## src/rtl/uart_tx_fifo.sv

```systemverilog
// uart_tx_fifo
// UART transmitter fed by a small write-side FIFO. Each queued word is sent LSB-first as a
// start bit, DATA_BITS data bits, an optional parity bit and STOP_BITS stop bits. Every bit is
// held for CLKS_PER_BIT clocks. Queued words follow each other with no idle gap.
//
// Ports:
//   clock_50_b7a  in   system clock, all logic on the rising edge
//   reset         in   asynchronous active-low reset (deassertion synchronised internally)
//   wr_data       in   word to enqueue
//   wr_en         in   enqueue request, accepted when the FIFO is not full
//   tx            out  registered serial line, idle high
//   busy          out  high while a frame is on the line
//   full          out  FIFO holds FIFO_DEPTH words
//   empty         out  FIFO holds no words
//   level         out  current FIFO occupancy
//   overflow      out  one-cycle pulse after a write was dropped because the FIFO was full

module uart_tx_fifo #(
    parameter int unsigned CLKS_PER_BIT = 16,
    parameter int unsigned DATA_BITS    = 8,
    parameter int unsigned PARITY       = 0,
    parameter int unsigned STOP_BITS    = 1,
    parameter int unsigned FIFO_DEPTH   = 4
) (
    input  logic                          clock_50_b7a,
    input  logic                          reset,
    input  logic [DATA_BITS-1:0]          wr_data,
    input  logic                          wr_en,
    output logic                          tx,
    output logic                          busy,
    output logic                          full,
    output logic                          empty,
    output logic [$clog2(FIFO_DEPTH):0]   level,
    output logic                          overflow
);

    localparam int unsigned     AddrW    = $clog2(FIFO_DEPTH);
    localparam int unsigned     CntW     = (CLKS_PER_BIT > 1) ? $clog2(CLKS_PER_BIT) : 1;
    localparam logic [CntW-1:0] CntMax   = CntW'(CLKS_PER_BIT - 1);
    localparam logic [CntW-1:0] CntOne   = CntW'(1);
    localparam logic [AddrW:0]  PtrOne   = (AddrW + 1)'(1);
    localparam logic [3:0]      LastData = 4'(DATA_BITS - 1);
    localparam logic [3:0]      LastStop = 4'(STOP_BITS - 1);

    typedef enum logic [2:0] {StIdle, StStart, StData, StParity, StStop} state_e;

    // Reset asserts asynchronously but releases two edges later, so a write on the
    // release edge is never seen by the pointers.
    logic [1:0] rst_sync_q;
    logic       rst_n;

    always_ff @(posedge clock_50_b7a or negedge reset) begin
        if (!reset) begin
            rst_sync_q <= 2'b00;
        end else begin
            rst_sync_q <= {rst_sync_q[0], 1'b1};
        end
    end

    assign rst_n = rst_sync_q[1];

    // FIFO storage and pointers (one bit wider than the index to tell full from empty).
    logic [DATA_BITS-1:0] mem_q [FIFO_DEPTH];
    logic [AddrW:0]       wptr_q, rptr_q;
    logic                 push, pop;
    logic                 overflow_q;
    logic [DATA_BITS-1:0] head;

    assign full     = (wptr_q[AddrW] != rptr_q[AddrW]) &&
                      (wptr_q[AddrW-1:0] == rptr_q[AddrW-1:0]);
    assign empty    = (wptr_q == rptr_q);
    assign level    = wptr_q - rptr_q;
    assign push     = wr_en && !full;
    assign head     = mem_q[rptr_q[AddrW-1:0]];
    assign overflow = overflow_q;

    always_ff @(posedge clock_50_b7a) begin
        if (push) begin
            mem_q[wptr_q[AddrW-1:0]] <= wr_data;
        end
    end

    always_ff @(posedge clock_50_b7a or negedge rst_n) begin
        if (!rst_n) begin
            wptr_q     <= '0;
            rptr_q     <= '0;
            overflow_q <= 1'b0;
        end else begin
            if (push) begin
                wptr_q <= wptr_q + PtrOne;
            end
            if (pop) begin
                rptr_q <= rptr_q + PtrOne;
            end
            // Uses the pre-edge full flag: a pop on the same edge does not rescue the write.
            overflow_q <= wr_en && full;
        end
    end

    // Transmit FSM.
    state_e               state_q, state_d;
    logic [CntW-1:0]      cnt_q, cnt_d;
    logic [3:0]           bit_q, bit_d;
    logic [DATA_BITS-1:0] shift_q, shift_d;
    logic                 par_q, par_d;
    logic                 tx_q, tx_d;
    logic                 bit_end;
    logic                 start_frame;

    assign bit_end = (cnt_q == '0);

    always_comb begin
        state_d     = state_q;
        cnt_d       = cnt_q;
        bit_d       = bit_q;
        shift_d     = shift_q;
        par_d       = par_q;
        tx_d        = tx_q;
        start_frame = 1'b0;
        pop         = 1'b0;

        if (state_q != StIdle) begin
            cnt_d = cnt_q - CntOne;
        end

        unique case (state_q)
            StIdle: begin
                tx_d  = 1'b1;
                cnt_d = CntMax;
                if (!empty) begin
                    start_frame = 1'b1;
                end
            end
            StStart: begin
                if (bit_end) begin
                    state_d = StData;
                    cnt_d   = CntMax;
                    bit_d   = '0;
                    tx_d    = shift_q[0];
                    shift_d = shift_q >> 1;
                end
            end
            StData: begin
                if (bit_end) begin
                    cnt_d = CntMax;
                    if (bit_q == LastData) begin
                        bit_d = '0;
                        if (PARITY != 0) begin
                            state_d = StParity;
                            tx_d    = par_q;
                        end else begin
                            state_d = StStop;
                            tx_d    = 1'b1;
                        end
                    end else begin
                        bit_d   = bit_q + 4'd1;
                        tx_d    = shift_q[0];
                        shift_d = shift_q >> 1;
                    end
                end
            end
            StParity: begin
                if (bit_end) begin
                    state_d = StStop;
                    cnt_d   = CntMax;
                    bit_d   = '0;
                    tx_d    = 1'b1;
                end
            end
            StStop: begin
                if (bit_end) begin
                    cnt_d = CntMax;
                    if (bit_q == LastStop) begin
                        // Chain straight into the next start bit when a word is waiting.
                        if (!empty) begin
                            start_frame = 1'b1;
                        end else begin
                            state_d = StIdle;
                            tx_d    = 1'b1;
                        end
                    end else begin
                        bit_d = bit_q + 4'd1;
                    end
                end
            end
            default: begin
                state_d = StIdle;
                tx_d    = 1'b1;
            end
        endcase

        if (start_frame) begin
            pop     = 1'b1;
            state_d = StStart;
            cnt_d   = CntMax;
            bit_d   = '0;
            tx_d    = 1'b0;
            shift_d = head;
            // Odd parity inverts the XOR so the frame carries an odd count of ones.
            par_d   = (PARITY == 1) ? ~^head : ^head;
        end
    end

    always_ff @(posedge clock_50_b7a or negedge rst_n) begin
        if (!rst_n) begin
            state_q <= StIdle;
            cnt_q   <= '0;
            bit_q   <= '0;
            shift_q <= '0;
            par_q   <= 1'b0;
            tx_q    <= 1'b1;
        end else begin
            state_q <= state_d;
            cnt_q   <= cnt_d;
            bit_q   <= bit_d;
            shift_q <= shift_d;
            par_q   <= par_d;
            tx_q    <= tx_d;
        end
    end

    assign tx   = tx_q;
    assign busy = (state_q != StIdle);

endmodule

```

## config.mk

```make
export PLATFORM = asap7
export DESIGN_NAME = uart_tx_fifo
export DESIGN_NICKNAME = d
export VERILOG_FILES = /design/src/rtl/uart_tx_fifo.sv
export SDC_FILE = /design/constraint.sdc
export NUM_CORES = 1
export LEC_CHECK = 0
export ABC_AREA = 0
export BUFFER_PORTS_ARGS = -buffer_cell BUFx2_ASAP7_75t_R
export CORE_MARGIN = 1.5
export CORE_UTILIZATION = 29
export CORNER = BC
export DETAILED_ROUTE_END_ITERATION = 10
export PLACE_DENSITY = 0.51
export SETUP_SLACK_MARGIN = 2.0
export SLEW_MARGIN = 20
export SYNTH_ARGS = -nofsm -noshare
export SYNTH_HDL_FRONTEND = slang
export SYNTH_SLANG_ARGS = --single-unit
```

## constraint.sdc

```tcl
# times in ps, capacitances in fF
create_clock -name clock_50_b7a -period 620 [get_ports clock_50_b7a]
set_input_delay 93 -clock clock_50_b7a [delete_from_list [all_inputs] [get_ports clock_50_b7a]]
set_output_delay 93 -clock clock_50_b7a [all_outputs]
set_load 2 [all_outputs]
```

## Yosys cells after proc, flatten, opt, wreduce, memory -nomap -nowiden

Memories as Yosys holds them, arrays and structs flattened.
Cells that the tools add are included.

| storage, ports and cells | value |
|---|---|
| flip-flop bits (word level) | 29 |
| memory bits (writable) | 32 |
| input bits | 11 |
| output and inout port bits | 8 |
| word-level logic and storage cells | 91 |
| memories | 1 |

| cells by class | value |
|---|---|
| $add $sub $neg | 5 |
| equal/unequal tests | 19 |
| mux-type cells | 41 |
| reductions and logical operators | 16 |

Memories:

| name | words | bits a word | rd ports | clocked after Yosys merged registers in | wr ports | RTL line | RTL |
|---|---|---|---|---|---|---|---|
| mem_q | 4 | 8 | 1 | 0 | 1 | 63 | `logic [DATA_BITS-1:0] mem_q [FIFO_DEPTH];` |

Operators with widths:

| operator | number |
|---|---|
| $mux W4 | 9 |
| $mux W8 | 4 |
| $ne A3 B3 Y1 const B | 9 |
| $mux W3 | 8 |
| $pmux W8 S2 | 1 |
| $pmux W3 S5 | 1 |
| $mux W1 | 14 |
| $pmux W4 S3 | 1 |
| $logic_not A4 Y1 | 2 |
| $pmux W4 S2 | 1 |
| $reduce_and A8 Y1 | 1 |
| $add A3 B1 Y3 const B | 2 |
| $eq A3 B2 Y1 const B | 2 |
| $reduce_and A6 Y1 | 1 |
| $reduce_bool A3 Y1 | 2 |
| $reduce_and A5 Y1 | 1 |
| $add A4 B1 Y4 const B | 1 |
| $eq A4 B3 Y1 const B | 1 |
| $pmux W1 S4 | 1 |
| $reduce_and A4 Y1 | 1 |
| $reduce_bool A4 Y1 | 1 |
| $reduce_or A4 Y1 | 1 |
| $sub A4 B1 Y4 const B | 1 |
| $eq A3 B1 Y1 const B | 1 |
| other kinds (12) | 14 |

## Logic depth before layout (Yosys ltp)

Gate-level depths: netlist of the first run.

| logic depth | value |
|---|---|
| word-level depth | 7 |
| mapped depth | 9 |
| mapped depth without buffers | 6 |

## Worst setup path before layout of the first run

OpenSTA, ideal clock, no wires.

| timing path | value |
|---|---|
| path type | reg-to-output |
| start | register rptr_q[0] |
| end | output level[2] |
| arrival time | 149.2 ps |
| required time | 527.0 ps |
| path slack | 377.8 ps |
| cell stages (with the launch flop) | 7 |
| buffers on the path | 2 |
| path through | DFFASRHQNx1 > BUFx6f > BUFx2 > INVx1 > NAND2x1 > FAx1 > XNOR2x2 |

| on the way | value |
|---|---|
| cells in the longest elaborated chain, start to end | 1 |

Ends and longest elaborated chain:

| item | RTL line | RTL |
|---|---|---|
| start: declaration | 64 | `logic [AddrW:0] wptr_q, rptr_q;` |
| start signal: assignment | 93 | `rptr_q <= rptr_q + PtrOne;` |
| $sub A3 B3 Y3 | 72 | `assign level = wptr_q - rptr_q;` |
| end: declaration | 33 | `output logic [$clog2(FIFO_DEPTH):0] level,` |

No other way between the ends.

## Worst setup path after layout of the first run

Ends and elaborated chain as after synthesis.

==> metrics.txt, run 1 <==
# TYPE chip_impl_metric gauge
chip_impl_info{name="outcome",value="complete, no violations"} 1
chip_impl_metric{name="io_count",unit=""} 19
chip_impl_metric{name="floorplan.die.height",unit="microns"} 15.3
chip_impl_metric{name="via_count_of_the_first_global_routing_pass",unit=""} 2410
chip_impl_metric{name="max-slew-margin-rel",unit=""} 0.324
chip_impl_metric{name="vias",unit=""} 2689
chip_impl_metric{name="post_synth.cell_area_avg",unit="sq um"} 0.139
chip_impl_info{name="synth_largest_area_cell",value="DFFASRHQNx1"} 1
chip_impl_metric{name="cellPowerDensity",unit="nW/um^2"} 10700
chip_impl_metric{name="final_setup_tns",unit="ps"} 0
chip_impl_metric{name="1st_pass_router_iterations",unit=""} 4
chip_impl_metric{name="asyncSetResetFlopFracSynth",unit=""} 0.475
chip_impl_metric{name="cts_post_setup_buffers_inserted",unit=""} 0
chip_impl_metric{name="final_util",unit=""} 0.326
chip_impl_info{name="crit_path_top_delay_cell",value="DFFASRHQNx1"} 1
chip_impl_metric{name="fraction_of_layout_cells_with_a_size_suffix_above_1",unit=""} 0.306
chip_impl_metric{name="die_w",unit="microns"} 15.3
chip_impl_metric{name="drt-wirelength-per-cell",unit="microns"} 1.59
chip_impl_info{name="netlist_top_cells_count",value="42 x INVx1, 32 x AO21x1, 32 x DFFHQNx1, 29 x DFFASRHQNx1, 29 x NAND2x1"} 1
chip_impl_info{name="critPathLaunch",value="rptr_q[0]$_DFFE_PN0P_"} 1
chip_impl_metric{name="timing.final.crit_share",unit=""} 0.609
chip_impl_metric{name="cts-resized-gates",unit=""} 0
chip_impl_metric{name="synth_to_layout_area_growth",unit="%"} 10.6
chip_impl_metric{name="timing_max_transition_violations_final",unit=""} 0
chip_impl_metric{name="gp_routability_congestion",unit=""} 0.510
chip_impl_metric{name="cp_data_required_time",unit="ps"} 527
chip_impl_metric{name="postRouteAntennaNets",unit=""} 0
chip_impl_metric{name="slowest_cell_delay_on_critical_path",unit="ps"} 123
chip_impl_metric{name="cts-buffers-inserted",unit=""} 9
chip_impl_metric{name="max-cap-violations",unit=""} 0
chip_impl_info{name="holdCritStartpoint",value="rst_sync_q[0]$_DFF_PN0_"} 1
chip_impl_metric{name="clock.fmax",unit="MHz"} 2650
chip_impl_metric{name="dieArea",unit="sq um"} 234
chip_impl_metric{name="number_of_diodes",unit=""} 0
chip_impl_info{name="yosys.cell_count.top_type",value="INVx1"} 1
chip_impl_info{name="timing.critical_path.from_type",value="flop"} 1
chip_impl_metric{name="highest_ir_drop_seen_on_vdd",unit="mV"} 1.70
chip_impl_metric{name="setup_viol",unit=""} 0
chip_impl_metric{name="path_clk_slew",unit="ps"} 17
chip_impl_metric{name="first_pass_grt_wire_length",unit="mm"} 1.17
chip_impl_metric{name="place.port_buffers",unit=""} 18
chip_impl_metric{name="synth.yosys.warnings",unit=""} 1
chip_impl_metric{name="finalHoldViolations",unit=""} 0
chip_impl_info{name="type_of_element_capturing_the_critical_path",value="output pin"} 1
chip_impl_metric{name="start_util",unit=""} 0.295
chip_impl_metric{name="num-nets-final",unit=""} 367
chip_impl_metric{name="htree_levels",unit=""} 3
chip_impl_info{name="cts_tree",value="done"} 1
chip_impl_metric{name="worst_ep_arrival_time",unit="ps"} 284
chip_impl_info{name="path_class",value="flop to output pin"} 1
chip_impl_metric{name="clkSinkCount",unit=""} 61
chip_impl_metric{name="worstMarginPinSlew",unit="ps"} 216
chip_impl_info{name="timing.critical_path.cells",value="INVx1 > NAND2x1 > FAx1 > XNOR2x2 > BUFx2"} 1
chip_impl_info{name="worst_hold_path_type",value="flop to flop"} 1
chip_impl_metric{name="grt_start_max_net_pins",unit=""} 37
chip_impl_info{name="clockRootBuffer",value="BUFx4"} 1
chip_impl_metric{name="synth.ff_latch_count",unit=""} 61
chip_impl_metric{name="yosysSeqAreaShare",unit=""} 0.462
chip_impl_metric{name="min_period",unit="ps"} 377
chip_impl_metric{name="drt_iter0_markers",unit=""} 78
chip_impl_metric{name="final_hpwl_from_detailed_placement",unit="microns"} 508
chip_impl_metric{name="overflow",unit=""} 0
chip_impl_info{name="grt_setup_unrepaired",value="false"} 1
chip_impl_metric{name="synthesized_instance_count",unit=""} 317
chip_impl_metric{name="route.detailed.drc",unit=""} 0
chip_impl_metric{name="core_area",unit="sq um"} 149
chip_impl_metric{name="placementRows",unit=""} 45
chip_impl_metric{name="wl",unit="microns"} 717
chip_impl_metric{name="clock_tree.buffer_depth",unit=""} 2
chip_impl_metric{name="worstSkewPairLatency",unit="ps"} 47
chip_impl_metric{name="finalClockSkew",unit="ps"} 3.35
chip_impl_info{name="timing.rr.start",value="rptr_q[0]$_DFFE_PN0P_"} 1
chip_impl_metric{name="number_of_distinct_standard_cells_referenced_by_the_synthesized_netlist",unit=""} 31
chip_impl_metric{name="cts_hold_buffers",unit=""} 0
chip_impl_metric{name="mappedNetlistArea",unit="sq um"} 44.0
chip_impl_metric{name="cp_max_fo",unit=""} 36
chip_impl_metric{name="synth_largest_type_area_fraction",unit=""} 0.250
chip_impl_info{name="synth-main-ff-cell",value="DFFHQNx1"} 1
chip_impl_metric{name="grt_use_total",unit=""} 0.0401
chip_impl_metric{name="p_leak",unit="nW"} 27.5
chip_impl_info{name="synth_top_cells_by_area",value="DFFASRHQNx1 25%, DFFHQNx1 21%, AO21x1 6.4%"} 1
chip_impl_metric{name="avgViaCountPerCell",unit=""} 5.98
-- registers in the layout, indices dropped and copies added (netlist names), 2 cells and up --
signal	cells
cnt_q	4
rst_sync_q	2
bit_q	4
state_q	3
mem_q	32
rptr_q	3
wptr_q	3
shift_q	8
-- routing by layer --
metal / wire [microns] / GRT usage
M6: 0 / 0
M3: 334 / 0.0733
M2: 316 / 0.0882
M7: 0 / 0
M5: 24 / 0.0161
M4: 42 / 0.0201
-- report_power, final --
| part | internal, mW | leakage (nW) | total, mW | switching, mW |
|---|---|---|---|---|
| clock network | 0.0462 | 1.09 | 0.102 | 0.0556 |
| logic | 0.0989 | 18.1 | 0.176 | 0.0766 |
| registers | 0.211 | 8.28 | 0.245 | 0.0336 |
| total | 0.356 | 27.5 | 0.522 | 0.166 |
-- stage by stage --
| stage | hold WS (ps) | total power, mW | std cells | worst slack (ps) | instance area (sq um) |
|---|---|---|---|---|---|
| 2_1_floorplan | 30.8 | 0.412 | 346 | 378 | 45.2 |
| 3_3_place_gp | 31.8 | 0.426 | 434 | 289 | 47.1 |
| 3_5_place_dp | 32.6 | 0.426 | 434 | 285 | 47.1 |
| 4_1_cts | 32.9 | 0.527 | 450 | 237 | 48.6 |
| 5_1_grt | 32.1 | 0.543 | 450 | 226 | 48.6 |
| 6_report | 32.3 | 0.522 | 450 | 243 | 48.6 |
-- critical path: cells and delay by family (launching register included) --
| kind | cells | cell delay (ps) |
|---|---|---|
| xor+xnor | 1 | 30 |
| fa+ha+maj | 1 | 20 |
| buf+inv | 2 | 49 |
| flops | 1 | 123 |
| simple gates | 1 | 14 |
-- logic make-up (layout without fill, tap and decap cells) --
group | count (synthesis) | count (layout) | synth area share
other cells | 1 | 30 | 0.000995
flops | 61 | 61 | 0.462
simple gates | 88 | 88 | 0.180
buf+inv | 64 | 78 | 0.0912
fa+ha+maj | 1 | 1 | 0.00464
compound gates | 90 | 90 | 0.217
xor+xnor | 12 | 12 | 0.0438
-- area by class of cell --
| class | instances | area, sq um |
|---|---|---|
| timing repair buffer | 18 | 1.31 |
| clock buffer | 12 | 1.18 |
| tie | 30 | 1.31 |
| tap | 90 | 2.62 |
| multi-input combinational | 191 | 19.6 |
| inverter | 44 | 1.97 |
| fill | 719 | 100 |
| sequential | 61 | 20.3 |
| clock inverter | 4 | 0.321 |
-- cell usage in the layout (no fill, tap or decap), types with 3 or more instances in the layout --
cell type / n
AND2x2: 14
NOR2x1: 22
BUFx2: 20
BUFx4: 9
OA211x2: 22
TIEHIx1: 30
AO21x1: 32
INVx1: 42
OR2x2: 3
AO221x1: 8
DFFHQNx1: 32
AND3x1: 4
INVx3: 4
OAI21x1: 4
OA21x2: 21
AND4x1: 5
DFFASRHQNx1: 29
NAND2x1: 29
XOR2x2: 7
XNOR2x2: 5
OR3x1: 6
-- path summary, 6_finish.rpt --
path | end | slack (ps) | cells after the start
worst min-delay path | rst_sync_q[1]$_DFF_PN0_ | 32 | 1
worst min register to register | rst_sync_q[1]$_DFF_PN0_ | 32 | 1
worst max register to register | shift_q[4]$_DFFE_PN0P_ | 282 | 5
min in group asynchronous | rst_sync_q[0]$_DFF_PN0_ | 36 | 1
max in group asynchronous | tx$_DFFE_PN1P_ | 488 | 1
worst max-delay path | level[2] | 243 | 5
Power figures use the tool's default switching activity.
==> inputs of run 2 (changes only) <==
- clock period: 620 -> 390 ps (I/O delays scaled with it)
==> metrics.txt, run 2 (synthesis gave the netlist of run 1 again) <==
# TYPE chip_impl_metric gauge
chip_impl_info{name="outcome",value="complete, no violations"} 1
chip_impl_metric{name="slowest_cell_delay_on_critical_path",unit="ps"} 46
chip_impl_info{name="crit_path_top_delay_cell",value="DFFASRHQNx1"} 1
chip_impl_metric{name="grt_start_max_net_pins",unit=""} 36
chip_impl_metric{name="first_pass_grt_wire_length",unit="mm"} 1.23
chip_impl_metric{name="cp_data_required_time",unit="ps"} 332
chip_impl_info{name="critical-path-top-delay-family",value="buffers and inverters"} 1
chip_impl_metric{name="cp_max_fo",unit=""} 35
chip_impl_metric{name="power",unit="mW"} 0.823
chip_impl_metric{name="highest_ir_drop_seen_on_vdd",unit="mV"} 2.76
chip_impl_metric{name="core_area",unit="sq um"} 149
chip_impl_metric{name="floorplan.die.height",unit="microns"} 15.3
chip_impl_info{name="clockRootBuffer",value="BUFx4"} 1
chip_impl_metric{name="min_period",unit="ps"} 289
chip_impl_metric{name="number_of_diodes",unit=""} 0
chip_impl_metric{name="vias",unit=""} 2712
chip_impl_metric{name="path_clk_slew",unit="ps"} 15
chip_impl_metric{name="setup_viol",unit=""} 0
chip_impl_info{name="cts_tree",value="done"} 1
chip_impl_metric{name="worstSkewPairLatency",unit="ps"} 47
chip_impl_metric{name="grt_use_total",unit=""} 0.0421
chip_impl_metric{name="place.port_buffers",unit=""} 18
chip_impl_metric{name="placementRows",unit=""} 45
chip_impl_info{name="timing.critical_path.cells",value="BUFx3 > INVx1 > NAND2x1 > FAx1 > XNOR2x2 > BUFx2"} 1
chip_impl_metric{name="final_util",unit=""} 0.327
chip_impl_metric{name="htree_levels",unit=""} 3
chip_impl_metric{name="timing_max_transition_violations_final",unit=""} 0
chip_impl_info{name="grt_setup_unrepaired",value="false"} 1
chip_impl_metric{name="route.detailed.drc",unit=""} 0
chip_impl_metric{name="max-cap-violations",unit=""} 0
chip_impl_metric{name="postRouteAntennaNets",unit=""} 0
chip_impl_metric{name="drt_iter0_markers",unit=""} 75
chip_impl_metric{name="worstMarginPinSlew",unit="ps"} 167
chip_impl_metric{name="worst_ep_arrival_time",unit="ps"} 231
chip_impl_metric{name="cellPowerDensity",unit="nW/um^2"} 16900
chip_impl_metric{name="clock.fmax",unit="MHz"} 3450
chip_impl_metric{name="overflow",unit=""} 0
chip_impl_metric{name="via_count_of_the_first_global_routing_pass",unit=""} 2480
chip_impl_metric{name="gp_routability_congestion",unit=""} 0.496
chip_impl_metric{name="die_w",unit="microns"} 15.3
chip_impl_metric{name="io_count",unit=""} 19
chip_impl_metric{name="dieArea",unit="sq um"} 234
chip_impl_metric{name="final.fill_count",unit=""} 699
chip_impl_info{name="type_of_element_capturing_the_critical_path",value="output pin"} 1
chip_impl_metric{name="multiInputGateArea",unit="sq um"} 19.6
chip_impl_metric{name="clkSinkCount",unit=""} 61
chip_impl_info{name="path_class",value="flop to output pin"} 1
chip_impl_info{name="mostFrequentLayoutCell",value="INVx1"} 1
chip_impl_metric{name="cts_post_setup_buffers_inserted",unit=""} 0
chip_impl_metric{name="max-slew-margin-rel",unit=""} 0.478
chip_impl_info{name="timing.critical_path.from_type",value="flop"} 1
chip_impl_metric{name="cts-resized-gates",unit=""} 0
chip_impl_info{name="worst_hold_path_type",value="input pin to async pin"} 1
chip_impl_metric{name="drt-wirelength-per-cell",unit="microns"} 1.65
chip_impl_metric{name="finalHoldViolations",unit=""} 0
chip_impl_metric{name="1st_pass_router_iterations",unit=""} 2
chip_impl_metric{name="avgViaCountPerCell",unit=""} 6.01
chip_impl_metric{name="num-nets-final",unit=""} 369
chip_impl_metric{name="final_hpwl_from_detailed_placement",unit="microns"} 522
chip_impl_metric{name="fraction_of_layout_cells_with_a_size_suffix_above_1",unit=""} 0.307
chip_impl_metric{name="timing.final.crit_share",unit=""} 0.742
chip_impl_metric{name="clock_tree.buffer_depth",unit=""} 2
chip_impl_metric{name="synth_to_layout_area_growth",unit="%"} 10.7
chip_impl_metric{name="critPathBufInv",unit=""} 3
chip_impl_metric{name="start_util",unit=""} 0.295
chip_impl_metric{name="cts-buffers-inserted",unit=""} 9
chip_impl_info{name="layout_common_cells",value="42 x INVx1, 32 x AO21x1, 32 x DFFHQNx1, 30 x TIEHIx1"} 1
chip_impl_metric{name="largest_register_ffs",unit=""} 32
chip_impl_metric{name="finalClockSkew",unit="ps"} 3.03
chip_impl_metric{name="wl",unit="microns"} 744
chip_impl_metric{name="p_leak",unit="nW"} 27.5
chip_impl_metric{name="area.sequential",unit="sq um"} 20.3
chip_impl_metric{name="final_setup_tns",unit="ps"} 0
run 2: area by class of cell:
cell class,count,share of cell area
Clock buffer,13,0.0258
Clock inverter,2,0.00299
Inverter,44,0.0404
Multi-Input combinational cell,191,0.402
Sequential cell,61,0.417
Tap cell,90,0.0539
Tie cell,30,0.0270
Timing Repair Buffer,20,0.0302
run 2: routing by layer:
| metal | track usage | vias to the layer above | wire length [microns] | share of wire |
|---|---|---|---|---|
| M7 | 0 | - | 0 | 0 |
| M6 | 0 | 0 | 0 | 0 |
| M5 | 0.0166 | 0 | 26 | 0.035 |
| M4 | 0.0198 | 21 | 47 | 0.063 |
| M3 | 0.0762 | 93 | 351 | 0.47 |
| M2 | 0.0944 | 1504 | 319 | 0.43 |
| M1 | - | 1094 | - | - |
run 2: worst paths after layout:
| path | slack, ps | cells after the start | startpoint | to |
|---|---|---|---|---|
| worst max-delay path | 101 | 6 | rptr_q[0]$_DFFE_PN0P_ | level[2] |
| worst min register to register | 33 | 1 | rst_sync_q[0]$_DFF_PN0_ | rst_sync_q[1]$_DFF_PN0_ |
| min in group clock_50_b7a | 28 | 2 | wr_data[5] | mem_q[2][5]$_DFFE_PP_ |
| worst min-delay path | 14 | 2 | reset | rst_sync_q[0]$_DFF_PN0_ |
| max in group asynchronous | 263 | 1 | rst_sync_q[1]$_DFF_PN0_ | tx$_DFFE_PN1P_ |
| worst max register to register | 137 | 5 | rptr_q[1]$_DFFE_PN0P_ | shift_q[4]$_DFFE_PN0P_ |
run 2: per-stage QoR:
stage	area, sq um	hold WS, ps	setup slack (ps)	instances
2_1_floorplan	45.2	30.8	178	346
5_1_grt	48.7	10.0	87.6	451
6_report	48.7	14.0	101	451
3_3_place_gp	47.2	31.7	140	435
3_5_place_dp	47.2	32.4	137	435
4_1_cts	48.6	0.400	96.4	450
run 2: report_power, final:
group	internal (mW)	leakage, nW	switching (mW)
Clock	0.0733	1.00	0.0832
Combinational	0.157	18.3	0.122
Sequential	0.335	8.28	0.0520
Total	0.566	27.5	0.257
run 2: what timing repair did:
action	4_1_cts	5_1_grt
setup endpoints to repair	0	0
endpoints found under the hold margin	0	2
hold buffers	0	1
